File: config.mk
export PLATFORM = asap7
export DESIGN_NAME = johnson_phase_monitor
export DESIGN_NICKNAME = d
export VERILOG_FILES = /design/src/rtl/johnson_phase_monitor.sv
export SDC_FILE = /design/constraint.sdc
export NUM_CORES = 1
export LEC_CHECK = 0
export ABC_CLOCK_PERIOD_IN_PS = 240
export BUFFER_PORTS_ARGS = -buffer_cell BUFx4_ASAP7_75t_R
export CORE_ASPECT_RATIO = 0.7
export CORE_MARGIN = 2
export CORE_UTILIZATION = 58
export CORNER = BC
export CTS_CLUSTER_SIZE = 10
export DETAILED_ROUTE_END_ITERATION = 10
export PLACE_DENSITY = 0.87
export SYNTH_ARGS = -nofsm -noshare
export SYNTH_HDL_FRONTEND = slang
export SYNTH_SLANG_ARGS = --single-unit
File: constraint.sdc
# times in ps, capacitances in fF
create_clock -name clk -period 240 [get_ports clk]
set_input_delay 12 -clock clk [delete_from_list [all_inputs] [get_ports clk]]
set_output_delay 12 -clock clk [all_outputs]
set_load 1 [all_outputs]
File: src/rtl/johnson_phase_monitor.sv
// Monitors a 4-bit Johnson code stream: decodes phase, checks successor order,
// tracks lock and counts completed laps and sequence errors.
//
//   state  | meaning
//   UNLOCK | no legal reference code yet, or last code was illegal
//   ACQ    | counting consecutive legal successor transitions toward lock
//   LOCKED | sequence verified; deviations raise err, 1000->0000 raises lap_pulse
module johnson_phase_monitor #(
  parameter int LOCK_N = 4,
  parameter int LAP_W  = 8,
  parameter int ERR_W  = 8
) (
  input  logic             clk,
  input  logic             n_rst,
  input  logic             smp,
  input  logic [3:0]       count,
  input  logic             clr,
  output logic [2:0]       phase,
  output logic             phase_vld,
  output logic [7:0]       phase_oh,
  output logic             locked,
  output logic             lap_pulse,
  output logic [LAP_W-1:0] lap_cnt,
  output logic             err,
  output logic [ERR_W-1:0] err_cnt
);

  typedef enum logic [1:0] {
    UNLOCK = 2'd0,
    ACQ    = 2'd1,
    LOCKED = 2'd2
  } state_t;

  localparam logic [3:0]       LOCK_C  = LOCK_N[3:0];
  localparam logic [LAP_W-1:0] LAP_ONE = {{(LAP_W-1){1'b0}}, 1'b1};
  localparam logic [ERR_W-1:0] ERR_ONE = {{(ERR_W-1){1'b0}}, 1'b1};
  localparam logic [ERR_W-1:0] ERR_MAX = {ERR_W{1'b1}};

  state_t     state, state_nxt;
  logic [3:0] acq_cnt, acq_nxt;
  logic [3:0] prev;
  logic       legal;
  logic [2:0] dec_phase;
  logic       is_succ;
  logic       lap_evt;
  logic       err_evt;

  always_comb begin
    legal     = 1'b1;
    dec_phase = 3'd0;
    case (count)
      4'b0000: dec_phase = 3'd0;
      4'b0001: dec_phase = 3'd1;
      4'b0011: dec_phase = 3'd2;
      4'b0111: dec_phase = 3'd3;
      4'b1111: dec_phase = 3'd4;
      4'b1110: dec_phase = 3'd5;
      4'b1100: dec_phase = 3'd6;
      4'b1000: dec_phase = 3'd7;
      default: legal = 1'b0;
    endcase
  end

  assign is_succ = (count == {prev[2:0], ~prev[3]});

  always_ff @(posedge clk or negedge n_rst) begin
    if (!n_rst) begin
      state   <= UNLOCK;
      acq_cnt <= 4'd0;
      prev    <= 4'b0000;
    end else begin
      state   <= state_nxt;
      acq_cnt <= acq_nxt;
      if (smp) prev <= count;
    end
  end

  always_comb begin
    state_nxt = state;
    acq_nxt   = acq_cnt;
    lap_evt   = 1'b0;
    err_evt   = 1'b0;
    if (smp) begin
      case (state)
        UNLOCK: begin
          if (legal) begin
            state_nxt = ACQ;
            acq_nxt   = 4'd0;
          end
        end
        ACQ: begin
          if (!legal) begin
            state_nxt = UNLOCK;
            acq_nxt   = 4'd0;
          end else if (is_succ) begin
            if (acq_cnt + 4'd1 == LOCK_C) begin
              state_nxt = LOCKED;
              acq_nxt   = 4'd0;
            end else begin
              acq_nxt = acq_cnt + 4'd1;
            end
          end else begin
            acq_nxt = 4'd0;
          end
        end
        LOCKED: begin
          // prev is always legal here, so a successor match implies a legal code
          if (is_succ) begin
            lap_evt = (prev == 4'b1000);
          end else begin
            err_evt   = 1'b1;
            state_nxt = legal ? ACQ : UNLOCK;
            acq_nxt   = 4'd0;
          end
        end
        default: begin
          state_nxt = UNLOCK;
          acq_nxt   = 4'd0;
        end
      endcase
    end
  end

  always_comb begin
    locked = (state == LOCKED);
  end

  always_ff @(posedge clk or negedge n_rst) begin
    if (!n_rst) begin
      phase     <= 3'd0;
      phase_vld <= 1'b0;
      phase_oh  <= 8'h00;
      lap_pulse <= 1'b0;
      err       <= 1'b0;
      lap_cnt   <= '0;
      err_cnt   <= '0;
    end else begin
      lap_pulse <= lap_evt;
      err       <= err_evt;
      if (smp) begin
        phase_vld <= legal;
        if (legal) begin
          phase    <= dec_phase;
          phase_oh <= 8'd1 << dec_phase;
        end else begin
          phase_oh <= 8'h00;
        end
      end
      if (clr) begin
        lap_cnt <= '0;
        err_cnt <= '0;
      end else begin
        if (lap_evt) lap_cnt <= lap_cnt + LAP_ONE;
        if (err_evt && err_cnt != ERR_MAX) err_cnt <= err_cnt + ERR_ONE;
      end
    end
  end

endmodule

==> results.ini, run 1 <==
[min_path]
min_path_type = in -> reg
min_from = count[0]
hold_end = phase_oh[0]
min_path_cells = 3

[setup_path]
r2r_start = prev[2]
worstPathCellList = XNOR2x2, OR4x1, OR5x1, OR3x1, NAND2x1
cp.depth = 5
r2r_slack_ps = 27
path_delay_family = simple AND/OR/NAND/NOR gates
cp.required_ps = 266
rr_worst_depth = 5
reg2reg_to = state[1]
crit_path_max_fanout = 9
cp-end-kind = flip-flop
cp-start-kind = flip-flop
path_class = reg -> reg
crit_buf_inv = 0
critPathMaxStageDelay_ps = 55
crit_arrival_ps = 239
cp_slowest_cell = DFFASRHQNx1

[timing]
hold_viol_final = 0
finalCritPeriodShare_pct = 88.7
drv_slew = 0
tns_ps = 0
period_needed_ps = 213
relSlewSlack_pct = 58.6
rsz0062_at_grt = false
hold_slack_ps = 2.86
clock_skew_ps = 3.76
setup_viol = 0
worst_pin_slew_ps = 132
fmax_mhz = 4700

[run_status]
status = finished, final reports clean

[pwr]
finalPower_uw = 435
peakVddDrop_v = 0.00517
p_per_area_nw_per_um2 = 10400
leakage_nw = 21.1

[floorplan]
rows = 23
die-area_um2 = 139
start_util_pct = 60.9
coreArea_um2 = 57.0
ioPinCount = 39
die_w_um = 13.3
fp.dieH_um = 10.5

[cells_and_area]
drive_above_1_share_pct = 31.1
insertedDiodeCount = 0
area_growth_pct = 20.0
nets = 339

[grt]
grt_pass1_wl_um = 1110
grt_pass1_vias = 2268
grt.overflow.total = 0
grt_max_degree = 41
grt_usage_pct = 6.02

[detailed_routing]
drcViolationCount = 0
wirelength_um = 682
drt_iter0_markers = 82
drtAntennaViolNets = 0
dr.pass1.iters = 4
vias = 2554
viasPerCell = 6.77
drt-wirelength-per-cell_um = 1.81

[place]
hpwl_um = 520
gp_congestion = 0.558
port_buffers = 38

[synth]
syn_area_um2 = 34.7
synth_seq_area_share_pct = 43.6
yosys_most_used_dff = DFFASRHQNx1
netlist_top_cells_count = INVx1 (47), DFFASRHQNx1 (40), AO21x1 (21)
yosysTopAreaCell = DFFASRHQNx1
synth-seq-cells = 40
netlist-cell-type-count = 31
synth_cells = 254
avgSynthCellArea_um2 = 0.137
ys_top_cells_by_area = DFFASRHQNx1 (44%), INVx1 (5.9%), AO21x1 (5.3%)
yosys.cell_count.top_type = INVx1
ys_warn_count = 1
async_flop_share_pct = 100
yosysTopAreaCellShare_pct = 43.6

[clocking]
worstSkewPairLatency_ps = 39
cts_tree = done
cts_made_buffers = 5
clkSinkCount = 40
cts_resized = 0
clk_pin_slew_worst_paths_ps = 28
clock-root-buffer = BUFx2
cts_buffer_depth = 2
h-tree-depth = 2

[job]
cap_violations = 0

==> metrics by stage <==
stage / setup slack [ps] / instances / utilization, % / instance area (µm²)
2_1_floorplan: 41.6 / 293 / - / 36.5
4_1_cts: 27.5 / 376 / 73.0 / 41.6
5_1_grt: 20.0 / 377 / 73.1 / 41.7
3_5_place_dp: 32.3 / 364 / 71.2 / 40.6
6_report: 27.1 / 377 / 73.1 / 41.7
3_3_place_gp: 37.1 / 364 / 71.2 / 40.6
==> cell families after synthesis <==
family	Yosys count	share of synthesized area (%)
AO/OA/AOI/OAI	51	15.8
flip-flops	40	43.6
AND/OR/NAND/NOR	84	23.1
other	1	0.126
buffers and inverters	61	9.36
XOR/XNOR	17	7.93
==> state kept, by name (all words and copies together) (netlist names) <==
name,flops
acq_cnt,4
err,1
err_cnt,8
lap_cnt,8
lap_pulse,1
phase,3
phase_oh,8
phase_vld,1
prev,4
state,2
==> where the power goes <==
group	switching (mW)	internal (mW)
registers	0.0156	0.170
clock network	0.0830	0.0591
logic	0.0570	0.0499
total	0.156	0.279
==> area by class of cell <==
class                      count  area (µm²)
tie                           40        1.75
inverter                      47        2.06
clock buffer                   6       0.598
sequential                    40        15.2
tap                           46        1.34
timing repair buffer          45        4.40
fill                         305        15.3
multi-input combinational    152        16.3
clock inverter                 1      0.0875
==> routing by layer <==
layer  GRT usage (%)  vias up  wire [µm]
M1                 -      965          -
M2              14.0     1365        249
M3              11.5      190        325
M4              2.00       34         80
M5              1.82        0         26
M6                 0        0          0
M7                 0        -          0
==> worst max path at each step <==
stage	from	end	slack, ps
floorplan	prev[1]	lap_cnt[2]	42
global placement	prev[2]	lap_cnt[7]	37
detailed placement	prev[2]	lap_cnt[6]	32
CTS	prev[2]	lap_cnt[6]	27
global route	prev[2]	lap_cnt[6]	20
finish	prev[2]	state[1]	27
==> worst min-delay path: cells and delay by family <==
kind	cells	cell delay, ps
and+or+nand+nor	1	19
AOI/OAI and AO/OA	1	5
buffers and inverters	1	21
==> placed cells by master (no fill, tap or decap) <==
cell / Yosys / layout
OR3x1: 9 / 9
NAND2x1: 8 / 8
INVx4: 0 / 1
OA211x2: 10 / 10
BUFx4: 0 / 38
TIEHIx1: 1 / 40
AND3x1: 8 / 8
XNOR2x2: 11 / 11
OR5x1: 8 / 8
XOR2x2: 4 / 4
AND4x2: 1 / 1
NOR3x1: 1 / 1
AND2x2: 17 / 17
DFFASRHQNx1: 40 / 40
INVx1: 47 / 47
OR2x2: 4 / 4
BUFx3: 2 / 1
BUFx2: 10 / 11
BUFx12: 0 / 1
OA21x2: 3 / 3
OAI21x1: 5 / 5
AND4x1: 7 / 7
XNOR2x1: 2 / 2
NOR2x1: 8 / 8
OAI22x1: 3 / 3
AO21x1: 21 / 21
AO221x1: 1 / 1
AOI21x1: 5 / 5
AND5x1: 4 / 4
AO22x1: 2 / 2
AND3x2: 1 / 1
OR4x1: 8 / 8
AOI211x1: 1 / 1
==> repair_timing <==
item                                    in CTS  in global routing
setup buffers                                0                  0
hold buffers                                 5                  1
hold endpoints to repair                    45                  1
endpoints found under the setup margin       0                  0
No activity file was read; power rests on OpenSTA's default activity.
==> inputs of run 2 (changes only) <==
--- a/config.mk
+++ b/config.mk
@@ -9,11 +9,12 @@
 export BUFFER_PORTS_ARGS = -buffer_cell BUFx4_ASAP7_75t_R
 export CORE_ASPECT_RATIO = 0.7
 export CORE_MARGIN = 2
-export CORE_UTILIZATION = 58
+export CORE_UTILIZATION = 59
 export CORNER = BC
+export CTS_BUF_LIST = BUFx8_ASAP7_75t_R
 export CTS_CLUSTER_SIZE = 10
 export DETAILED_ROUTE_END_ITERATION = 10
-export PLACE_DENSITY = 0.87
+export PLACE_DENSITY = 0.88
 export SYNTH_ARGS = -nofsm -noshare
 export SYNTH_HDL_FRONTEND = slang
 export SYNTH_SLANG_ARGS = --single-unit
==> run 2 against run 1 <==
Against the previous run: register-to-register slack better by 4 ps; the run now ends with negative hold slack unresolved; utilization rose by 1.1 points; combinational power barely moved; clock power rose by 27%; first-iteration DRC count decreased by 22%; global-route usage decreased by 0.15 points; fmax rose by 2.1%; largest power group unchanged; critical path depth did not move; clock skew fell by 1.8 ps.
==> results.ini, run 2 (synthesis gave the netlist of run 1 again) <==
[place]
hpwl_um = 503  ; -3.3%
port_buffers = 38  ; unchanged
gp_congestion = 0.562  ; +0.77%
place_inst = 364  ; unchanged

[cells_and_area]
fill_cells = 292  ; -4.3%
instances_no_fill = 375  ; -0.53%
final_common_cell = INVx1
multi_input_area_um2 = 16.3  ; unchanged
insertedDiodeCount = 0  ; unchanged
reg.largest.list = err_cnt x8, lap_cnt x8, phase_oh x8
nets = 337  ; -0.59%
regArea_um2 = 15.2  ; unchanged
drive_above_1_share_pct = 30.4  ; -0.72 points
final_util_pct = 74.2  ; +1.1 points
layout_common_cells = INVx1 (48), DFFASRHQNx1 (40), TIEHIx1 (40), BUFx4 (38), AO21x1 (21)
area_growth_pct = 20.4

[setup_path]
cp_slowest_cell = DFFASRHQNx1
crit_buf_inv = 0  ; unchanged
r2r_start = prev[3]
rr_worst_depth = 5  ; unchanged
cp.required_ps = 263  ; -3 ps
cp.depth = 5  ; unchanged
worstPathCellList = XOR2x2, OR4x1, OR5x1, OR3x1, NAND2x1
reg2reg_to = state[1]
cp-end-kind = flip-flop
path_class = reg -> reg
path_delay_family = simple AND/OR/NAND/NOR gates
cp-start-kind = flip-flop
critPathMaxStageDelay_ps = 52  ; -3 ps
r2r_slack_ps = 31  ; +4 ps
crit_path_max_fanout = 9  ; unchanged
crit_arrival_ps = 232  ; -7 ps

[timing]
fmax_mhz = 4790  ; +2.1%
relSlewSlack_pct = 75.9  ; +17 points
clock_skew_ps = 2.01  ; -1.75 ps
drv_slew = 0  ; unchanged
hold_slack_ps = -0.689  ; -3.55 ps
finalCritPeriodShare_pct = 86.9  ; -1.8 points
setup_viol = 0  ; unchanged
rsz0062_at_grt = false
hold_viol_final = 10  ; +10
worst_pin_slew_ps = 77.0  ; -55.3 ps
period_needed_ps = 209  ; -4.31 ps
tns_ps = 0  ; unchanged

[min_path]
min_path_type = in -> async

[detailed_routing]
wl_m2_um = 266  ; +6.8%
drt-wirelength-per-cell_um = 1.76  ; -2.7%
drtAntennaViolNets = 0  ; unchanged
m4_length_um = 70  ; -13%
m3WireLength_um = 303  ; -6.8%
drt_iter0_markers = 64  ; -22%
dr.pass1.iters = 2  ; -2
vias = 2504  ; -2.0%
drcViolationCount = 0  ; unchanged
wirelength_um = 660  ; -3.2%
viasPerCell = 6.68  ; -1.4%

[grt]
grt_max_degree = 41  ; unchanged
grt_pass1_wl_um = 1070  ; -3.3%
grt_usage_pct = 5.87  ; -0.15 points
grt.overflow.total = 0  ; unchanged
grt_pass1_vias = 2177  ; -4.0%

[clocking]
cts_tree = done
h-tree-depth = 2  ; unchanged
cts_made_buffers = 5  ; unchanged
clkSinkCount = 40  ; unchanged
cts_resized = 0  ; unchanged
clk_pin_slew_worst_paths_ps = 12  ; -17 ps
worstSkewPairLatency_ps = 37  ; -2 ps
clock-root-buffer = BUFx8
cts_buffer_depth = 2  ; unchanged

[pwr]
clkPwrFrac_pct = 38.0  ; +5.3 points
intPower_uw = 318  ; +14%
switching_share_pct = 32.9  ; -2.9 points
p_seq_share_pct = 39.6  ; -3.1 points
peakVddDrop_v = 0.00632  ; +22%
power_frac_comb_pct = 22.5  ; -2.1 points
switchingPower_uw = 156  ; +0.17%
leakage_nw = 21.3  ; +1.0%
p_per_area_nw_per_um2 = 11300  ; +8.6%

[floorplan]
rows = 23  ; unchanged
coreArea_um2 = 56.3  ; -1.2%
die_w_um = 13.2  ; -0.59%
die-area_um2 = 137  ; -1.1%
start_util_pct = 61.7  ; +0.73 points
fp.dieH_um = 10.4  ; -0.53%
ioPinCount = 39  ; unchanged

[job]
cap_violations = 0  ; unchanged

[run_status]
status = finished with violations
violations = negative hold slack

-- run 2: changes by cell type in the layout (fill, tap and decap cells not counted), sizes merged --
cell,change
INV,+1
BUF,-3
-- run 2: per-layer routing --
metal	GRT usage, %	vias up	share of wire (%)
M1	-	960	-
M2	14.2	1321	40
M3	10.8	187	46
M4	2.09	36	11
M5	1.52	0	2.9
M6	0	0	0
M7	0	-	0
-- run 2: worst max path at each step --
| stage | slack [ps] | end | startpoint |
|---|---|---|---|
| floorplan | 42 | lap_cnt[2] | prev[1] |
| global placement | 37 | lap_cnt[7] | prev[2] |
| detailed placement | 35 | lap_cnt[7] | prev[3] |
| CTS | 33 | state[1] | prev[3] |
| global route | 28 | lap_cnt[7] | prev[2] |
| finish | 31 | state[1] | prev[3] |
-- run 2: metrics by stage --
step / instance area [µm²] / power, mW / worst slack (ps)
2_1_floorplan: 36.5 / 0.271 / 41.6
3_3_place_gp: 40.6 / 0.294 / 37.3
3_5_place_dp: 40.6 / 0.296 / 34.8
4_1_cts: 41.8 / 0.476 / 33.5
5_1_grt: 41.8 / 0.490 / 27.8
6_report: 41.8 / 0.473 / 31.4
-- run 2: power by group through the flow --
stage,clock network [mW],logic [mW],registers (mW)
finish,0.180,0.106,0.187
global route,0.191,0.111,0.188
CTS,0.182,0.106,0.187
detailed placement,0,0.105,0.191
global placement,0,0.104,0.190
floorplan,0,0.0839,0.188
-- run 2: cell type report --
| type | instances | area share (%) |
|---|---|---|
| clock buffer | 5 | 2.09 |
| clock inverter | 2 | 0.244 |
| inverter | 47 | 4.91 |
| multi-input combinational | 152 | 38.9 |
| sequential | 40 | 36.2 |
| tap | 46 | 3.21 |
| tie | 40 | 4.18 |
| timing repair buffer | 43 | 10.2 |
-- run 2: repair_timing --
action,4_1_cts,5_1_grt
setup buffers,0,0
endpoints found under the hold margin,45,0
hold buffers,4,0
==> inputs of run 3 (changes only) <==
--- a/config.mk
+++ b/config.mk
@@ -14,7 +14,7 @@
 export CTS_BUF_LIST = BUFx8_ASAP7_75t_R
 export CTS_CLUSTER_SIZE = 10
 export DETAILED_ROUTE_END_ITERATION = 10
-export PLACE_DENSITY = 0.88
+export PLACE_DENSITY = 0.86
 export SYNTH_ARGS = -nofsm -noshare
 export SYNTH_HDL_FRONTEND = slang
 export SYNTH_SLANG_ARGS = --single-unit
==> constraint.sdc (replaced) <==
# times in ps, capacitances in fF
create_clock -name clk -period 240 [get_ports clk]
set_input_delay 0 -clock clk [delete_from_list [all_inputs] [get_ports clk]]
set_output_delay 0 -clock clk [all_outputs]
set_load 1 [all_outputs]
==> run 3 against run 2 <==
Against the previous run: the flow now finishes without violations; total power grew 9.3%; sequential share of layout area shrank 0.83 points; non-clock buffer count grew 9; first-iteration DRC count grew 56%; flip-flop and latch count is the same; cell count grew 2.7%; highest routed layer unchanged; die area is the same; global-route usage grew 0.29 points; setup slack lost 10 ps; cell area grew 2.3%.
==> results.ini, run 3 (synthesis gave the netlist of run 1 again) <==
[run_status]
status = finished, final reports clean

[cells_and_area]
area_growth_pct = 23.2
fill_cells = 300  ; +2.7%
fin_area_um2 = 42.8  ; +2.3%
final_common_cell = INVx1
multi_input_area_um2 = 16.3  ; unchanged
layout_common_cells = INVx1 (47), DFFASRHQNx1 (40), TIEHIx1 (40), BUFx4 (38), AO21x1 (21)
nets = 346  ; +2.7%
regArea_um2 = 15.2  ; unchanged
drive_above_1_share_pct = 32.7  ; +2.3 points
insertedDiodeCount = 0  ; unchanged
reg.largest.list = err_cnt x8, lap_cnt x8, phase_oh x8

[timing]
period_needed_ps = 219  ; +10.0 ps
finalCritPeriodShare_pct = 91.1  ; +4.2 points
fin_ws_ps = 21.4  ; -10.0 ps
rsz0062_at_grt = false
worst_pin_slew_ps = 127  ; +50.0 ps
fmax_mhz = 4570  ; -4.6%
relSlewSlack_pct = 60.3  ; -16 points
clock_skew_ps = 2.04  ; +0.0297 ps
tns_ps = 0  ; unchanged
drv_slew = 0  ; unchanged
hold_viol_final = 0  ; -10
setup_viol = 0  ; unchanged

[setup_path]
r2r_start = prev[2]
cp-end-kind = flip-flop
crit_arrival_ps = 243  ; +12 ps
cp-start-kind = flip-flop
crit_path_start = prev[2]
path_class = reg -> reg
crit_path_max_fanout = 9  ; unchanged
cp.required_ps = 265  ; +2 ps

[place]
pre_cts_ws_ps = 35.3  ; +0.481 ps
gp_congestion = 0.570  ; +1.4%
port_buffers = 38  ; unchanged
hpwl_um = 519  ; +3.2%
place_area_um2 = 40.6  ; unchanged

[clocking]
cts_buffer_depth = 2  ; unchanged
worstSkewPairLatency_ps = 37  ; about the same
cts_made_buffers = 5  ; unchanged
clkSinkCount = 40  ; unchanged
clock-root-buffer = BUFx8
clk_pin_slew_worst_paths_ps = 12  ; about the same
h-tree-depth = 2  ; unchanged
cts_resized = 0  ; unchanged
postCtsSetupBuffers = 0  ; unchanged
cts_tree = done

[floorplan]
coreArea_um2 = 56.3  ; unchanged
die_w_um = 13.2  ; unchanged
ioPinCount = 39  ; unchanged
start_util_pct = 61.7  ; unchanged
rows = 23  ; unchanged
fp.dieH_um = 10.4  ; unchanged
die-area_um2 = 137  ; unchanged

[detailed_routing]
m3WireLength_um = 306  ; +0.99%
drt_iter0_markers = 100  ; +56%
vias = 2603  ; +4.0%
drtAntennaViolNets = 0  ; unchanged
drcViolationCount = 0  ; unchanged
wirelength_um = 680  ; +3.0%
m4_length_um = 86  ; +23%
viasPerCell = 6.76  ; +1.3%
dr.pass1.iters = 2  ; unchanged
drt-wirelength-per-cell_um = 1.77  ; +0.35%
highest_layer = M5
wl_m2_um = 261  ; -1.9%

[min_path]
min_from = count[2]
min_path_type = in -> reg

[grt]
grt_usage_pct = 6.16  ; +0.29 points
grt_max_degree = 41  ; unchanged
grt_pass1_vias = 2294  ; +5.4%
grt_pass1_wl_um = 1120  ; +4.6%
grt.overflow.total = 0  ; unchanged

[pwr]
leakage_nw = 22.2  ; +4.0%
intPower_uw = 356  ; +12%
power_frac_comb_pct = 21.1  ; -1.4 points
clkPwrFrac_pct = 42.7  ; +4.7 points
switchingPower_uw = 161  ; +3.7%
peakVddDrop_v = 0.00605  ; -4.2%
p_seq_share_pct = 36.2  ; -3.4 points
p_per_area_nw_per_um2 = 12100  ; +6.8%
switching_share_pct = 31.2  ; -1.7 points

[job]
cap_violations = 0  ; unchanged

[run 3: cell count changes in the layout (fill, tap and decap cells not counted)]
cell / previous run / this run
INVx2: 1 / 0
BUFx2: 4 / 13
INVx1: 48 / 47
INVx3: 0 / 1
BUFx8: 5 / 7
[run 3: metrics by stage]
| step | power [mW] | util (%) | cells | hold slack [ps] |
|---|---|---|---|---|
| after global routing | 0.534 | 76.0 | 385 | 2.58 |
| final | 0.518 | 76.0 | 385 | 2.88 |
| after CTS | 0.519 | 76.0 | 385 | 1.64 |
| after global placement | 0.294 | 72.0 | 364 | 13.3 |
| after detailed placement | 0.296 | 72.0 | 364 | 13.6 |
| after floorplan | 0.271 | - | 293 | -16.9 |
[run 3: final cells by class]
| class | count | area share, % |
|---|---|---|
| clock buffers | 7 | 2.86 |
| clock inverters | 1 | 0.170 |
| inverters | 47 | 4.80 |
| multi-input cells | 152 | 38.0 |
| flip-flops and latches | 40 | 35.4 |
| well taps | 46 | 3.13 |
| tie cells | 40 | 4.09 |
| repair buffers | 52 | 11.5 |
[run 3: power groups by stage]
stage,clock network [mW],logic (mW),registers [mW]
4_1_cts,0.222,0.109,0.188
3_5_place_dp,0,0.105,0.191
6_report,0.221,0.109,0.187
2_1_floorplan,0,0.0839,0.188
3_3_place_gp,0,0.103,0.190
5_1_grt,0.231,0.115,0.189
[run 3: routing by layer]
metal,global-route usage [%],vias up
M6,0,0
M1,-,981
M5,1.69,0
M2,14.8,1395
M4,2.55,30
M3,11.1,197
M7,0,-
[run 3: what timing repair did]
item / in CTS / in global routing
hold buffers: 13 / 0
endpoints found under the setup margin: 0 / 0
hold endpoints to repair: 48 / 0
[run 3: final timing paths]
check	to	slack (ps)	depth (start not counted)
min in group asynchronous	phase_oh[0]	14	3
worst max register to register	lap_cnt[6]	21	6
worst min-delay path	phase_oh[3]	3	3
max in group asynchronous	state[1]	201	3
worst max-delay path	lap_cnt[6]	21	6
worst min register to register	phase_oh[1]	39	1
[run 3: worst max-delay path, stage by stage, from the launching register on]
cell and delay, ps:
DFFASRHQNx1 51, XNOR2x2 30, OR4x1 40, OR5x1 41
OA21x2 21, AOI211x1 10, BUFx2 14
